File: src/rtl/fp_cmp_pkg.sv
//==============================================================================
// Module      : fp_cmp_pkg
// Description : Shared types and helpers for the FP compare / min-max unit.
//               - fp_cmp_op_e   : opcode encoding (FMIN, FMAX, FLT, FEQ, FLE)
//               - FFLAG_NV      : bit index of the invalid-operation flag
//               - fp_class_t    : per-operand classification
//               - canonical_nan : canonical quiet NaN for a given width
// Revision    : 1.0 - initial release
//==============================================================================
`default_nettype none

package fp_cmp_pkg;

  typedef enum logic [2:0] {
    FMIN = 3'd0,
    FMAX = 3'd1,
    FLT  = 3'd2,
    FEQ  = 3'd3,
    FLE  = 3'd4
  } fp_cmp_op_e;

  // fflags layout is {NV, DZ, OF, UF, NX}
  localparam int FFLAG_NV = 4;

  typedef struct packed {
    logic is_nan;
    logic is_snan;
    logic is_zero;
    logic sign;
  } fp_class_t;

  // Canonical quiet NaN, returned right-aligned in 64 bits.
  function automatic logic [63:0] canonical_nan(input int flen);
    if (flen == 64) begin
      return 64'h7FF8_0000_0000_0000;
    end
    return 64'h0000_0000_7FC0_0000;
  endfunction

endpackage

`default_nettype wire

File: src/rtl/fp_classify.sv
//==============================================================================
// Module      : fp_classify
// Description : Combinational classification of one IEEE-754 operand.
// Ports       : operand - raw floating-point bit pattern (FLEN bits)
//               cls     - {is_nan, is_snan, is_zero, sign}
// Revision    : 1.0 - initial release
//==============================================================================
`default_nettype none

module fp_classify
  import fp_cmp_pkg::*;
#(
  parameter int FLEN  = 32,
  parameter int EXP_W = 8
) (
  input  logic [FLEN-1:0] operand,
  output fp_class_t       cls
);

  localparam int MAN_W = FLEN - 1 - EXP_W;

  logic [EXP_W-1:0] w_exp;
  logic [MAN_W-1:0] w_man;
  logic             w_exp_ones;
  logic             w_exp_zero;
  logic             w_man_zero;

  assign w_exp      = operand[FLEN-2 -: EXP_W];
  assign w_man      = operand[MAN_W-1:0];
  assign w_exp_ones = &w_exp;
  assign w_exp_zero = ~|w_exp;
  assign w_man_zero = ~|w_man;

  assign cls.is_nan  = w_exp_ones & ~w_man_zero;
  // Signalling NaNs have the quiet bit (mantissa MSB) clear.
  assign cls.is_snan = w_exp_ones & ~w_man_zero & ~w_man[MAN_W-1];
  assign cls.is_zero = w_exp_zero & w_man_zero;
  assign cls.sign    = operand[FLEN-1];

endmodule

`default_nettype wire

File: src/rtl/fp_compare_unit.sv
//==============================================================================
// Module      : fp_compare_unit
// Description : Two-stage pipelined FP compare / min-max unit (FMIN, FMAX,
//               FLT, FEQ, FLE) with RISC-V NaN and signed-zero semantics.
//               S1 registers classification and raw ordering, S2 registers
//               the final result and exception flags.
// Ports       : i_clk, i_rst          - clock, async active-high reset
//               i_valid / o_ready     - operation handshake
//               i_op, i_rs1_f, i_rs2_f, i_tag - operation and sideband tag
//               o_valid / i_ready     - result handshake
//               o_result, o_fflags, o_tag     - result, {NV,DZ,OF,UF,NX}, tag
// Revision    : 1.0 - initial release
//==============================================================================
`default_nettype none

module fp_compare_unit
  import fp_cmp_pkg::*;
#(
  parameter int FLEN  = 32,
  parameter int EXP_W = 8,
  parameter int TAG_W = 5
) (
  input  logic             i_clk,
  input  logic             i_rst,
  input  logic             i_valid,
  output logic             o_ready,
  input  logic [2:0]       i_op,
  input  logic [FLEN-1:0]  i_rs1_f,
  input  logic [FLEN-1:0]  i_rs2_f,
  input  logic [TAG_W-1:0] i_tag,
  output logic             o_valid,
  input  logic             i_ready,
  output logic [FLEN-1:0]  o_result,
  output logic [4:0]       o_fflags,
  output logic [TAG_W-1:0] o_tag
);

  localparam logic [FLEN-1:0] C_CANON_NAN = FLEN'(canonical_nan(FLEN));

  //--------------------------------------------------------------------------
  // Handshake
  //--------------------------------------------------------------------------
  logic w_s2_can_load;
  logic w_accept;
  logic r_s1_valid;

  assign w_s2_can_load = ~o_valid | i_ready;
  assign o_ready       = ~r_s1_valid | w_s2_can_load;
  assign w_accept      = i_valid & o_ready;

  //--------------------------------------------------------------------------
  // Classification and raw ordering (feeds S1)
  //--------------------------------------------------------------------------
  fp_class_t w_cls_a;
  fp_class_t w_cls_b;

  fp_classify #(
    .FLEN  (FLEN),
    .EXP_W (EXP_W)
  ) u_cls_a (
    .operand (i_rs1_f),
    .cls     (w_cls_a)
  );

  fp_classify #(
    .FLEN  (FLEN),
    .EXP_W (EXP_W)
  ) u_cls_b (
    .operand (i_rs2_f),
    .cls     (w_cls_b)
  );

  logic w_mag_lt;
  logic w_mag_eq;
  logic w_both_zero;
  logic w_sign_diff;
  logic w_neg_lt;
  logic w_lt;
  logic w_eq;
  logic w_lt_tot;

  // Magnitude on {exp,mant}; the sign is folded in afterwards.
  assign w_mag_lt    = i_rs1_f[FLEN-2:0] < i_rs2_f[FLEN-2:0];
  assign w_mag_eq    = i_rs1_f[FLEN-2:0] == i_rs2_f[FLEN-2:0];
  assign w_both_zero = w_cls_a.is_zero & w_cls_b.is_zero;
  assign w_sign_diff = w_cls_a.sign ^ w_cls_b.sign;
  // Both negative: larger magnitude is the smaller value.
  assign w_neg_lt    = ~w_mag_lt & ~w_mag_eq;

  // IEEE ordering used by FLT/FEQ/FLE: -0 and +0 compare equal.
  assign w_lt = w_sign_diff ? (w_cls_a.sign & ~w_both_zero)
                            : (w_cls_a.sign ? w_neg_lt : w_mag_lt);
  assign w_eq = (w_mag_eq & ~w_sign_diff) | w_both_zero;

  // Total ordering used by FMIN/FMAX: -0 sorts below +0.
  assign w_lt_tot = w_sign_diff ? w_cls_a.sign
                                : (w_cls_a.sign ? w_neg_lt : w_mag_lt);

  //--------------------------------------------------------------------------
  // Stage S1
  //--------------------------------------------------------------------------
  logic [2:0]       r_s1_op;
  logic [TAG_W-1:0] r_s1_tag;
  logic [FLEN-1:0]  r_s1_a;
  logic [FLEN-1:0]  r_s1_b;
  logic             r_s1_a_nan;
  logic             r_s1_a_snan;
  logic             r_s1_b_nan;
  logic             r_s1_b_snan;
  logic             r_s1_lt;
  logic             r_s1_eq;
  logic             r_s1_lt_tot;

  always_ff @(posedge i_clk or posedge i_rst) begin
    if (i_rst) begin
      r_s1_valid  <= 1'b0;
      r_s1_op     <= '0;
      r_s1_tag    <= '0;
      r_s1_a      <= '0;
      r_s1_b      <= '0;
      r_s1_a_nan  <= 1'b0;
      r_s1_a_snan <= 1'b0;
      r_s1_b_nan  <= 1'b0;
      r_s1_b_snan <= 1'b0;
      r_s1_lt     <= 1'b0;
      r_s1_eq     <= 1'b0;
      r_s1_lt_tot <= 1'b0;
    end else begin
      if (o_ready) begin
        r_s1_valid <= i_valid;
      end
      if (w_accept) begin
        r_s1_op     <= i_op;
        r_s1_tag    <= i_tag;
        r_s1_a      <= i_rs1_f;
        r_s1_b      <= i_rs2_f;
        r_s1_a_nan  <= w_cls_a.is_nan;
        r_s1_a_snan <= w_cls_a.is_snan;
        r_s1_b_nan  <= w_cls_b.is_nan;
        r_s1_b_snan <= w_cls_b.is_snan;
        r_s1_lt     <= w_lt;
        r_s1_eq     <= w_eq;
        r_s1_lt_tot <= w_lt_tot;
      end
    end
  end

  //--------------------------------------------------------------------------
  // Result selection (feeds S2)
  //--------------------------------------------------------------------------
  logic            w_any_nan;
  logic            w_any_snan;
  logic            w_pick_a;
  logic            w_nv;
  logic [FLEN-1:0] w_result;
  logic [4:0]      w_fflags;

  assign w_any_nan  = r_s1_a_nan | r_s1_b_nan;
  assign w_any_snan = r_s1_a_snan | r_s1_b_snan;
  // On equal values a and b are bit-identical, so either pick is correct.
  assign w_pick_a   = (r_s1_op == FMIN) ? r_s1_lt_tot : ~r_s1_lt_tot;

  always_comb begin
    w_nv     = 1'b0;
    w_result = '0;
    w_fflags = '0;
    case (fp_cmp_op_e'(r_s1_op))
      FMIN, FMAX: begin
        w_nv = w_any_snan;
        if (r_s1_a_nan & r_s1_b_nan) begin
          w_result = C_CANON_NAN;
        end else if (r_s1_a_nan) begin
          w_result = r_s1_b;
        end else if (r_s1_b_nan) begin
          w_result = r_s1_a;
        end else begin
          w_result = w_pick_a ? r_s1_a : r_s1_b;
        end
      end
      FLT: begin
        w_nv     = w_any_nan;
        w_result = {{(FLEN-1){1'b0}}, ~w_any_nan & r_s1_lt};
      end
      FLE: begin
        w_nv     = w_any_nan;
        w_result = {{(FLEN-1){1'b0}}, ~w_any_nan & (r_s1_lt | r_s1_eq)};
      end
      FEQ: begin
        // Quiet compare: only signalling NaNs raise NV.
        w_nv     = w_any_snan;
        w_result = {{(FLEN-1){1'b0}}, ~w_any_nan & r_s1_eq};
      end
      default: begin
        w_nv     = 1'b0;
        w_result = '0;
      end
    endcase
    w_fflags[FFLAG_NV] = w_nv;
  end

  //--------------------------------------------------------------------------
  // Stage S2 (output registers)
  //--------------------------------------------------------------------------
  always_ff @(posedge i_clk or posedge i_rst) begin
    if (i_rst) begin
      o_valid  <= 1'b0;
      o_result <= '0;
      o_fflags <= '0;
      o_tag    <= '0;
    end else begin
      if (w_s2_can_load) begin
        o_valid <= r_s1_valid;
      end
      if (r_s1_valid & w_s2_can_load) begin
        o_result <= w_result;
        o_fflags <= w_fflags;
        o_tag    <= r_s1_tag;
      end
    end
  end

endmodule

`default_nettype wire

File: config.mk
export PLATFORM = asap7
export DESIGN_NAME = fp_compare_unit
export DESIGN_NICKNAME = d
export VERILOG_FILES = /design/src/rtl/fp_cmp_pkg.sv /design/src/rtl/fp_classify.sv /design/src/rtl/fp_compare_unit.sv
export SDC_FILE = /design/constraint.sdc
export NUM_CORES = 1
export LEC_CHECK = 0
export BUFFER_PORTS_ARGS = -buffer_cell BUFx2_ASAP7_75t_R
export CORE_MARGIN = 0.75
export CORE_UTILIZATION = 40
export CORNER = TC
export DETAILED_ROUTE_END_ITERATION = 8
export PLACE_DENSITY_LB_ADDON = 0.15
export SLEW_MARGIN = 0
export SYNTH_ARGS = -nofsm -noshare
export SYNTH_HDL_FRONTEND = slang
export SYNTH_SLANG_ARGS = --single-unit
File: constraint.sdc
# times in ps, capacitances in fF
create_clock -name i_clk -period 530 [get_ports i_clk]
set_input_delay 106 -clock i_clk [delete_from_list [all_inputs] [get_ports i_clk]]
set_output_delay 106 -clock i_clk [all_outputs]
set_load 1 [all_outputs]
==> impl_metrics.yaml, run 1 <==
outcome:
  status: "finished, final reports clean"
clocking:
  clk_pin_slew_worst_paths_ps: 15
  clockRootBuffer: "BUFx4"
  insertion_delay_ps: 84
  cts_max_level: 4
  ctsResizeCount: 0
  cts_tree: "built"
  cts.sinks: 119
  clockBufferDepth: 2
  cts_setup_buffers: 0
  cts_hold_buf: 0
  cts_buffers: 17
sta:
  timing.final.ws_setup_ps: 154
  hold_violations: 0
  tightest_slew_ps: 256
  fmax_mhz: 2660
  fin_crit_sh: 0.709
  holdWs_ps: 36.4
  rsz0062_at_grt: "no"
  slew_headroom: 0.200
  skew_ps: 5.46
  post-route-min-period_ps: 376
  slew_violations: 0
  finalSetupViolations: 0
  timing.setup.tns_ps: 0
critical_path:
  cp.required_ps: 599
  cp-end-kind: "flop"
  startpoint: "r_s1_op[0]"
  crit_type: "flop to flop"
  worst-endpoint-arrival_ps: 445
  start_kind: "flop"
  rr_startpoint: "r_s1_op[0]"
  cp_max_fo: 23
yosys:
  ys_warn_count: 1
  ys_seq_area_frac: 0.483
  synthAdderAreaFrac: 0.00562
  synth_compound_area_frac: 0.249
  yosys-top-cells-area: "DFFASRHQNx1 48%, OA21x2 8.7%, NAND2x1 8.3%, OAI22x1 4.4%, INVx1 4.0%"
  async_flop_share: 1.00
  synth_comb_area_leader: "compound AO/OA/AOI/OAI gates"
  synth_top_cell_by_area: "DFFASRHQNx1"
  avgSynthCellArea_um2: 0.148
  ys_seq_elements: 119
  yosysMostFrequentCell: "DFFASRHQNx1"
  synth_cell_type_count: 34
  synth_top_cell_area_share: 0.483
  synth_area_um2: 93.4
  synthSimpleGateAreaFrac: 0.164
  synth_common_cells: "119 x DFFASRHQNx1, 89 x NAND2x1, 86 x INVx1, 80 x OA21x2, 38 x AO21x1"
  synth_xor_xnor_area_share: 0.0312
  synth_flop_cell: "DFFASRHQNx1"
  synth_cells: 633
drt:
  wl_m2_um: 791
  avgRoutedWirePerCell_um: 2.11
  wl_um: 2090
  drt_iter0_markers: 141
  drcViolationCount: 0
  m3_length_um: 1030
  ant_nets: 0
  first_pass_iters: 4
  via_per_inst: 6.92
  vias: 6840
  wl_m4_um: 174
die:
  die_w_um: 16.8
  start_util: 0.406
  core_area_um2: 230
  num_rows: 56
  die_area_um2: 282
  die_h_um: 16.8
  boundaryPins: 120
cells_and_area:
  antennaDiodeCount: 0
  design_area_um2: 114
  syn2layout_area_growth_pct: 22.2
  nNetsFinal: 940
  drive_gt1_frac: 0.341
hold_path:
  hp-start: "i_ready"
  holdCritPathClass: "primary input to flop"
global_routing:
  grt_overflow: 0
  grt_pass1_vias: 6436
  grt_pass1_wl_um: 3310
  grt_max_degree: 71
  grt_usage: 0.0931
job:
  cap_violations: 0
power_and_ir_drop:
  p_leak_nw: 75.7
  total_power_uw: 788
  vdd_drop_max_mv: 2.01
  p_per_area_mw_per_mm2: 6910
placement:
  gp_congestion: 0.577
  postPlaceCellArea_um2: 109
  hpwl_um: 1530
  pre_cts_ws_ps: 113
  portBuffers: 115
report_power, final:
group / total [mW] / internal, mW / switching (mW)
Combinational: 0.201 / 0.0976 / 0.103
Clock: 0.295 / 0.185 / 0.110
Sequential: 0.293 / 0.265 / 0.0278
stage by stage:
step                std cells   util
CTS                       988  0.495
finish                    988  0.495
global route              988  0.495
detailed placement        957  0.473
global placement          957  0.473
floorplan                 754      -
kinds of logic (layout without fill, tap and decap cells):
logic type,Yosys count,after routing
compound gates,203,203
simple gates,167,167
buf+inv,120,242
flops,119,119
xor+xnor,18,18
fa+ha+maj,4,4
other cells,2,123
layout make-up:
type                            count  area [µm²]
Fill cell                        1248         116
Sequential cell                   119        45.1
Multi-Input combinational cell    392        41.9
Timing Repair Buffer              125        9.43
Tie cell                          123        5.38
Clock buffer                       26        4.75
Inverter                           86        3.79
Tap cell                          112        3.27
Clock inverter                      5       0.394
layer usage:
| metal | global-route usage | up-vias | part of all wire |
|---|---|---|---|
| M7 | 0 | - | 0 |
| M6 | 0 | 0 | 0 |
| M5 | 0.0322 | 2 | 0.044 |
| M4 | 0.0328 | 99 | 0.083 |
| M3 | 0.184 | 380 | 0.49 |
| M2 | 0.210 | 3856 | 0.38 |
| M1 | - | 2503 | - |
critical path: stages, from the launching register on:
cell         delay [ps]
DFFASRHQNx1          83
AND3x1               37
XNOR2x2              40
AO21x1               82
OR2x2                52
OAI21x1              11
AO32x1               30
OA21x2               21
flip-flops by register name (all words and copies together), names as in the netlist, 3 cells and up:
register and count:
r_s1_tag 5, r_s1_b 32, r_s1_op 3, o_tag 5, r_s1_a 32, o_result 32
placed cells by master, fill, tap and decap left out, types with 2 or more instances in the layout:
| cell | Yosys | final |
|---|---|---|
| AND2x2 | 25 | 25 |
| AND3x1 | 6 | 6 |
| AND4x1 | 4 | 4 |
| AO21x1 | 38 | 38 |
| AO221x1 | 15 | 15 |
| AO22x1 | 4 | 4 |
| AO32x1 | 3 | 3 |
| AOI21x1 | 5 | 5 |
| AOI22x1 | 4 | 4 |
| BUFx10 | 0 | 20 |
| BUFx2 | 34 | 118 |
| BUFx3 | 0 | 7 |
| BUFx6f | 0 | 3 |
| BUFx8 | 0 | 2 |
| DFFASRHQNx1 | 119 | 119 |
| INVx1 | 86 | 85 |
| INVx3 | 0 | 5 |
| MAJx2 | 4 | 4 |
| NAND2x1 | 89 | 89 |
| NOR2x1 | 6 | 6 |
| OA211x2 | 7 | 7 |
| OA21x2 | 80 | 80 |
| OA222x2 | 3 | 3 |
| OAI21x1 | 13 | 13 |
| OAI22x1 | 28 | 28 |
| OR2x2 | 4 | 4 |
| OR3x1 | 6 | 6 |
| OR4x1 | 18 | 18 |
| OR5x1 | 7 | 7 |
| TIEHIx1 | 1 | 119 |
| TIELOx1 | 1 | 4 |
| XNOR2x1 | 2 | 2 |
| XOR2x2 | 15 | 15 |
path summary, 6_finish.rpt:
path,slack [ps],cells after the start,endpoint
worst max-delay path,154,7,o_result[0]
worst min-delay path,36,2,o_valid
worst max register to register,154,7,o_result[0]
worst min register to register,56,1,o_result[22]
max in group asynchronous,307,3,o_fflags[4]
min in group asynchronous,56,2,o_tag[4]
Power figures use the tool's default switching activity.
==> run 2: changes to the inputs <==
--- a/config.mk
+++ b/config.mk
@@ -5,6 +5,7 @@
 export SDC_FILE = /design/constraint.sdc
 export NUM_CORES = 1
 export LEC_CHECK = 0
+export ABC_AREA = 1
 export BUFFER_PORTS_ARGS = -buffer_cell BUFx2_ASAP7_75t_R
 export CORE_MARGIN = 0.75
 export CORE_UTILIZATION = 40
==> constraint.sdc (replaced) <==
# times in ps, capacitances in fF
create_clock -name i_clk -period 325 [get_ports i_clk]
set_input_delay 65 -clock i_clk [delete_from_list [all_inputs] [get_ports i_clk]]
set_output_delay 65 -clock i_clk [all_outputs]
set_load 1 [all_outputs]
==> impl_metrics.yaml, run 2 <==
cells_and_area:
  antennaDiodeCount: 0
  final_cell_mix: "128 x BUFx2, 119 x DFFASRHQNx1, 119 x TIEHIx1"
  drive_gt1_frac: 0.227
  final_core_util: 0.501
  syn2layout_area_growth_pct: 23.2
  nNetsFinal: 1039
  fill_cells: 1370
  reg.largest.list: "o_result (32), r_s1_a (32), r_s1_b (32)"
  design_area_um2: 120
  layout_commonest_cell: "BUFx2"
placement:
  pre_cts_ws_ps: 22.6
  gp_congestion: 0.568
  hpwl_um: 1480
  portBuffers: 115
  postPlaceCellArea_um2: 114
yosys:
  yosysMostFrequentCell: "DFFASRHQNx1"
  synth_cells: 714
  synth_cell_type_count: 30
  async_flop_share: 1.00
  ys_seq_elements: 119
  yosys-top-cells-area: "DFFASRHQNx1 46%, NOR2x1 9.8%, NAND2x1 8.2%, AO21x1 7.1%, INVx1 5.1%"
  ys_warn_count: 1
  synth_top_cell_by_area: "DFFASRHQNx1"
  synth_common_cells: "119 x DFFASRHQNx1, 113 x INVx1, 109 x NOR2x1, 91 x NAND2x1, 79 x AO21x1"
  synthAdderAreaFrac: 0.00944
  ys_seq_area_frac: 0.464
  synth_comb_area_leader: "simple AND/OR/NAND/NOR gates"
  synthSimpleGateAreaFrac: 0.234
  synth_area_um2: 97.3
  synth_flop_cell: "DFFASRHQNx1"
  synth_top_cell_area_share: 0.464
  avgSynthCellArea_um2: 0.136
  synth_compound_area_frac: 0.172
  synth_xor_xnor_area_share: 0.0445
global_routing:
  grt_usage: 0.0886
  grt_pass1_wl_um: 3210
  grt_overflow: 0
  grt_max_degree: 55
  grt_pass1_vias: 6330
die:
  boundaryPins: 120
  die_area_um2: 292
  die_h_um: 17.1
  core_area_um2: 239
  die_w_um: 17.1
  num_rows: 57
  start_util: 0.407
clocking:
  cts_buffers: 17
  cts_max_level: 4
  clk_pin_slew_worst_paths_ps: 14
  cts.sinks: 119
  cts_tree: "built"
  clockBufferDepth: 2
  insertion_delay_ps: 83
  clockRootBuffer: "BUFx4"
sta:
  hold_violations: 0
  fin_crit_sh: 0.914
  fmax_mhz: 3370
  timing.setup.tns_ps: 0
  timing.final.ws_setup_ps: 27.9
  slew_headroom: 0.639
  rsz0062_at_grt: "no"
  slew_violations: 0
  post-route-min-period_ps: 297
  skew_ps: 4.81
  tightest_slew_ps: 116
  finalSetupViolations: 0
power_and_ir_drop:
  combPwrFrac: 0.282
  total_power_mw: 1.33
  pwr-share-seq: 0.357
  switching_power_uw: 428
  pwr-share-clk: 0.361
  internal_power_uw: 907
  p_leak_nw: 74.5
  p_per_area_mw_per_mm2: 11100
  swShare: 0.321
  vdd_drop_max_mv: 3.38
critical_path:
  cp_slowest_cell: "DFFASRHQNx1"
  cp-end-kind: "output port"
  cp_max_fo: 3
  path_cells: "NOR2x1 > AND2x2 > INVx1 > BUFx2"
  cp_slowest_stage_delay_ps: 71
  worst-endpoint-arrival_ps: 232
  start_kind: "flop"
  crit_type: "flop to output port"
  cp.required_ps: 260
  rr_startpoint: "r_s1_op[2]"
  startpoint: "o_valid"
drt:
  wl_um: 2050
  drcViolationCount: 0
  drt_iter0_markers: 96
  ant_nets: 0
  via_per_inst: 6.37
  avgRoutedWirePerCell_um: 1.88
  first_pass_iters: 3
  vias: 6943
hold_path:
  holdCritPathClass: "primary input to flop"
  hp-start: "i_op[1]"
job:
  cap_violations: 0
outcome:
  status: "finished, final reports clean"
## run 2: routing by layer
layer | up-vias | wire, µm | track usage
M7 | - | 0 | 0
M4 | 83 | 175 | 0.0283
M3 | 358 | 952 | 0.169
M6 | 0 | 0 | 0
M2 | 3815 | 863 | 0.217
M5 | 0 | 58 | 0.0214
M1 | 2687 | - | -
## run 2: worst max-delay path, delay by kind of cell (launching register included)
family | cells | cell delay [ps]
buf+inv | 2 | 27
flops | 1 | 71
simple gates | 2 | 52
## run 2: final cells by class
type	instances	area (µm²)	share of cell area
Sequential cell	119	45.1	0.376
Timing Repair Buffer	141	11.1	0.0922
Tap cell	114	3.32	0.0277
Inverter	114	5.03	0.0420
Tie cell	123	5.38	0.0449
Clock buffer	27	4.83	0.0403
Clock inverter	5	0.379	0.00316
Multi-Input combinational cell	447	44.8	0.374
## run 2: final timing paths
check / endpoint / slack [ps] / cells past startpoint
worst max-delay path: o_ready / 28 / 4
min in group asynchronous: o_result[17] / 10 / 3
worst min-delay path: r_s1_op[1] / 6 / 2
worst min register to register: o_result[0] / 58 / 1
worst max register to register: o_result[22] / 35 / 8
max in group asynchronous: o_result[2] / 223 / 4
## run 2: power by group through the flow
stage	combinational, mW	sequential [mW]	clock (mW)
3_3_place_gp	0.377	0.484	0
3_5_place_dp	0.377	0.484	0
5_1_grt	0.401	0.481	0.502
4_1_cts	0.379	0.477	0.488
6_report	0.376	0.477	0.481
2_1_floorplan	0.275	0.481	0
## run 2: logic make-up after synthesis
logic type                 count (synthesis)
DFF                                      119
xor gates and xnor gates                  27
other                                      2
AOI/OAI and AO/OA                        162
adders and majority gates                  7
buffers and inverters                    146
and+or+nand+nor                          251
## run 2: metrics by stage
step                cells  hold slack, ps
floorplan             835            56.3
global placement     1049            58.3
detailed placement   1049            58.8
CTS                  1084          0.0903
global route         1090           0.881
finish               1090            5.88
## run 2: what timing repair did
item / 4_1_cts / 5_1_grt
hold buffers: 3 / 6
gates resized for setup: 0 / 0
setup buffers: 0 / 0
hold endpoints to repair: 16 / 6
==> run 3: changes to the inputs <==
==> constraint.sdc (replaced) <==
# times in ps, capacitances in fF
create_clock -name i_clk -period 310 [get_ports i_clk]
set_input_delay 62 -clock i_clk [delete_from_list [all_inputs] [get_ports i_clk]]
set_output_delay 62 -clock i_clk [all_outputs]
set_load 1 [all_outputs]
==> impl_metrics.yaml, run 3 (synthesized netlist as in run 2, its figures left out) <==
outcome:
  status: "finished, final reports clean"
critical_path:
  path_cells: "NAND2x2 > NOR2x1 > AO21x1 > OAI21x1 > INVx2 > BUFx6f > OR3x1 > AO32x1"
  cp-end-kind: "flop"
  worst-endpoint-arrival_ps: 371
  cp_max_fo: 22
  cp.required_ps: 384
  cp_slowest_stage_delay_ps: 77
  crit_type: "flop to flop"
  cp_slowest_cell: "DFFASRHQNx1"
  path_delay_family: "simple AND/OR/NAND/NOR gates"
  start_kind: "flop"
  path_buf_inv: 2
cells_and_area:
  drive_gt1_frac: 0.238
  layout_commonest_cell: "BUFx2"
  antennaDiodeCount: 0
  reg.largest.list: "o_result (32), r_s1_a (32), r_s1_b (32)"
  fill_cells: 1383
  nNetsFinal: 1052
  final_cells: 1103
  syn2layout_area_growth_pct: 24.2
  final_cell_mix: "131 x BUFx2, 119 x DFFASRHQNx1, 119 x TIEHIx1"
placement:
  gp_congestion: 0.579
  hpwl_um: 1510
  portBuffers: 115
  pre_cts_ws_ps: 12.2
  placedCellCount: 1056
die:
  die_w_um: 17.1
  start_util: 0.407
  num_rows: 57
  die_h_um: 17.1
  core_area_um2: 239
  die_area_um2: 292
  boundaryPins: 120
sta:
  tightest_slew_ps: 127
  finalSetupViolations: 0
  slew_violations: 0
  timing.final.ws_setup_ps: 13.7
  fin_crit_sh: 0.956
  timing.setup.tns_ps: 0
  slew_headroom: 0.603
  post-route-min-period_ps: 296
  skew_ps: 5.11
  holdWs_ps: 3.20
  hold_violations: 0
  rsz0062_at_grt: "no"
  fmax_mhz: 3370
job:
  cap_violations: 0
clocking:
  clockRootBuffer: "BUFx4"
  cts.sinks: 119
  clk_pin_slew_worst_paths_ps: 15
  insertion_delay_ps: 84
  cts_tree: "built"
  clockBufferDepth: 2
  cts_buffers: 17
  cts_max_level: 4
global_routing:
  grt_pass1_wl_um: 3220
  grt_usage: 0.0883
  grt_max_degree: 41
  grt_pass1_vias: 6429
  grt_overflow: 0
power_and_ir_drop:
  p_per_area_mw_per_mm2: 11600
  p_leak_nw: 75.6
  vdd_drop_max_mv: 4.30
drt:
  drt_iter0_markers: 118
  m3_length_um: 957
  drcViolationCount: 0
  wl_m4_um: 152
  via_per_inst: 6.33
  avgRoutedWirePerCell_um: 1.86
  vias: 6987
  first_pass_iters: 3
  ant_nets: 0
  wl_um: 2050
  wl_m2_um: 881
hold_path:
  holdCritPathClass: "primary input to flop"
run 3: cell types whose count changed in the layout (fill, tap and decap cells not counted):
| cell | previous run | this run |
|---|---|---|
| BUFx3 | 9 | 16 |
| BUFx2 | 128 | 131 |
| INVx3 | 5 | 6 |
| BUFx10 | 21 | 20 |
| INVx5 | 0 | 3 |
run 3: timing repair:
item	4_1_cts	5_1_grt
setup buffers	0	0
hold buffers	10	5
resized for setup	0	0
hold endpoints to repair	10	5
run 3: power breakdown:
group	switching [mW]	internal, mW	total [mW]
Clock	0.198	0.303	0.500
Combinational	0.220	0.180	0.400
Sequential	0.0441	0.455	0.499
Total	0.462	0.938	1.40
run 3: final timing paths:
kind	from	end	slack (ps)	depth (start not counted)
setup / recovery	r_s1_op[2]	o_result[27]	14	8
hold / removal	i_rs1_f[0]	r_s1_a[0]	3	2
setup reg to reg	r_s1_op[2]	o_result[27]	14	8
hold reg to reg	r_s1_valid	o_valid	56	1
max in group asynchronous	i_rst	r_s1_valid	204	3
min in group asynchronous	i_rst	o_result[13]	5	2
run 3: worst reg2reg max path: cells and delay by family (launching register included):
family | cells | stage delay, ps
and+or+nand+nor | 3 | 88
DFF | 1 | 77
AOI/OAI and AO/OA | 3 | 78
buffers and inverters | 2 | 46
run 3: routing by layer:
layer,vias to the layer above,track usage,part of all wire
M7,-,0,0
M2,3879,0.220,0.43
M3,316,0.169,0.47
M6,0,0,0
M5,0,0.0216,0.027
M4,79,0.0242,0.074
M1,2713,-,-
run 3: layout make-up:
class	count	area, µm²	share of cell area
Tap cell	114	3.32	0.0275
Tie cell	123	5.38	0.0445
Sequential cell	119	45.1	0.373
Clock buffer	23	4.40	0.0364
Timing Repair Buffer	154	12.1	0.100
Inverter	114	5.03	0.0416
Clock inverter	9	0.758	0.00627
Multi-Input combinational cell	447	44.8	0.370
run 3: stage by stage:
step	power, mW	area [µm²]	util
floorplan	0.793	103	-
global placement	0.905	115	0.479
detailed placement	0.906	115	0.479
CTS	1.41	121	0.504
global route	1.45	121	0.505
finish	1.40	121	0.505
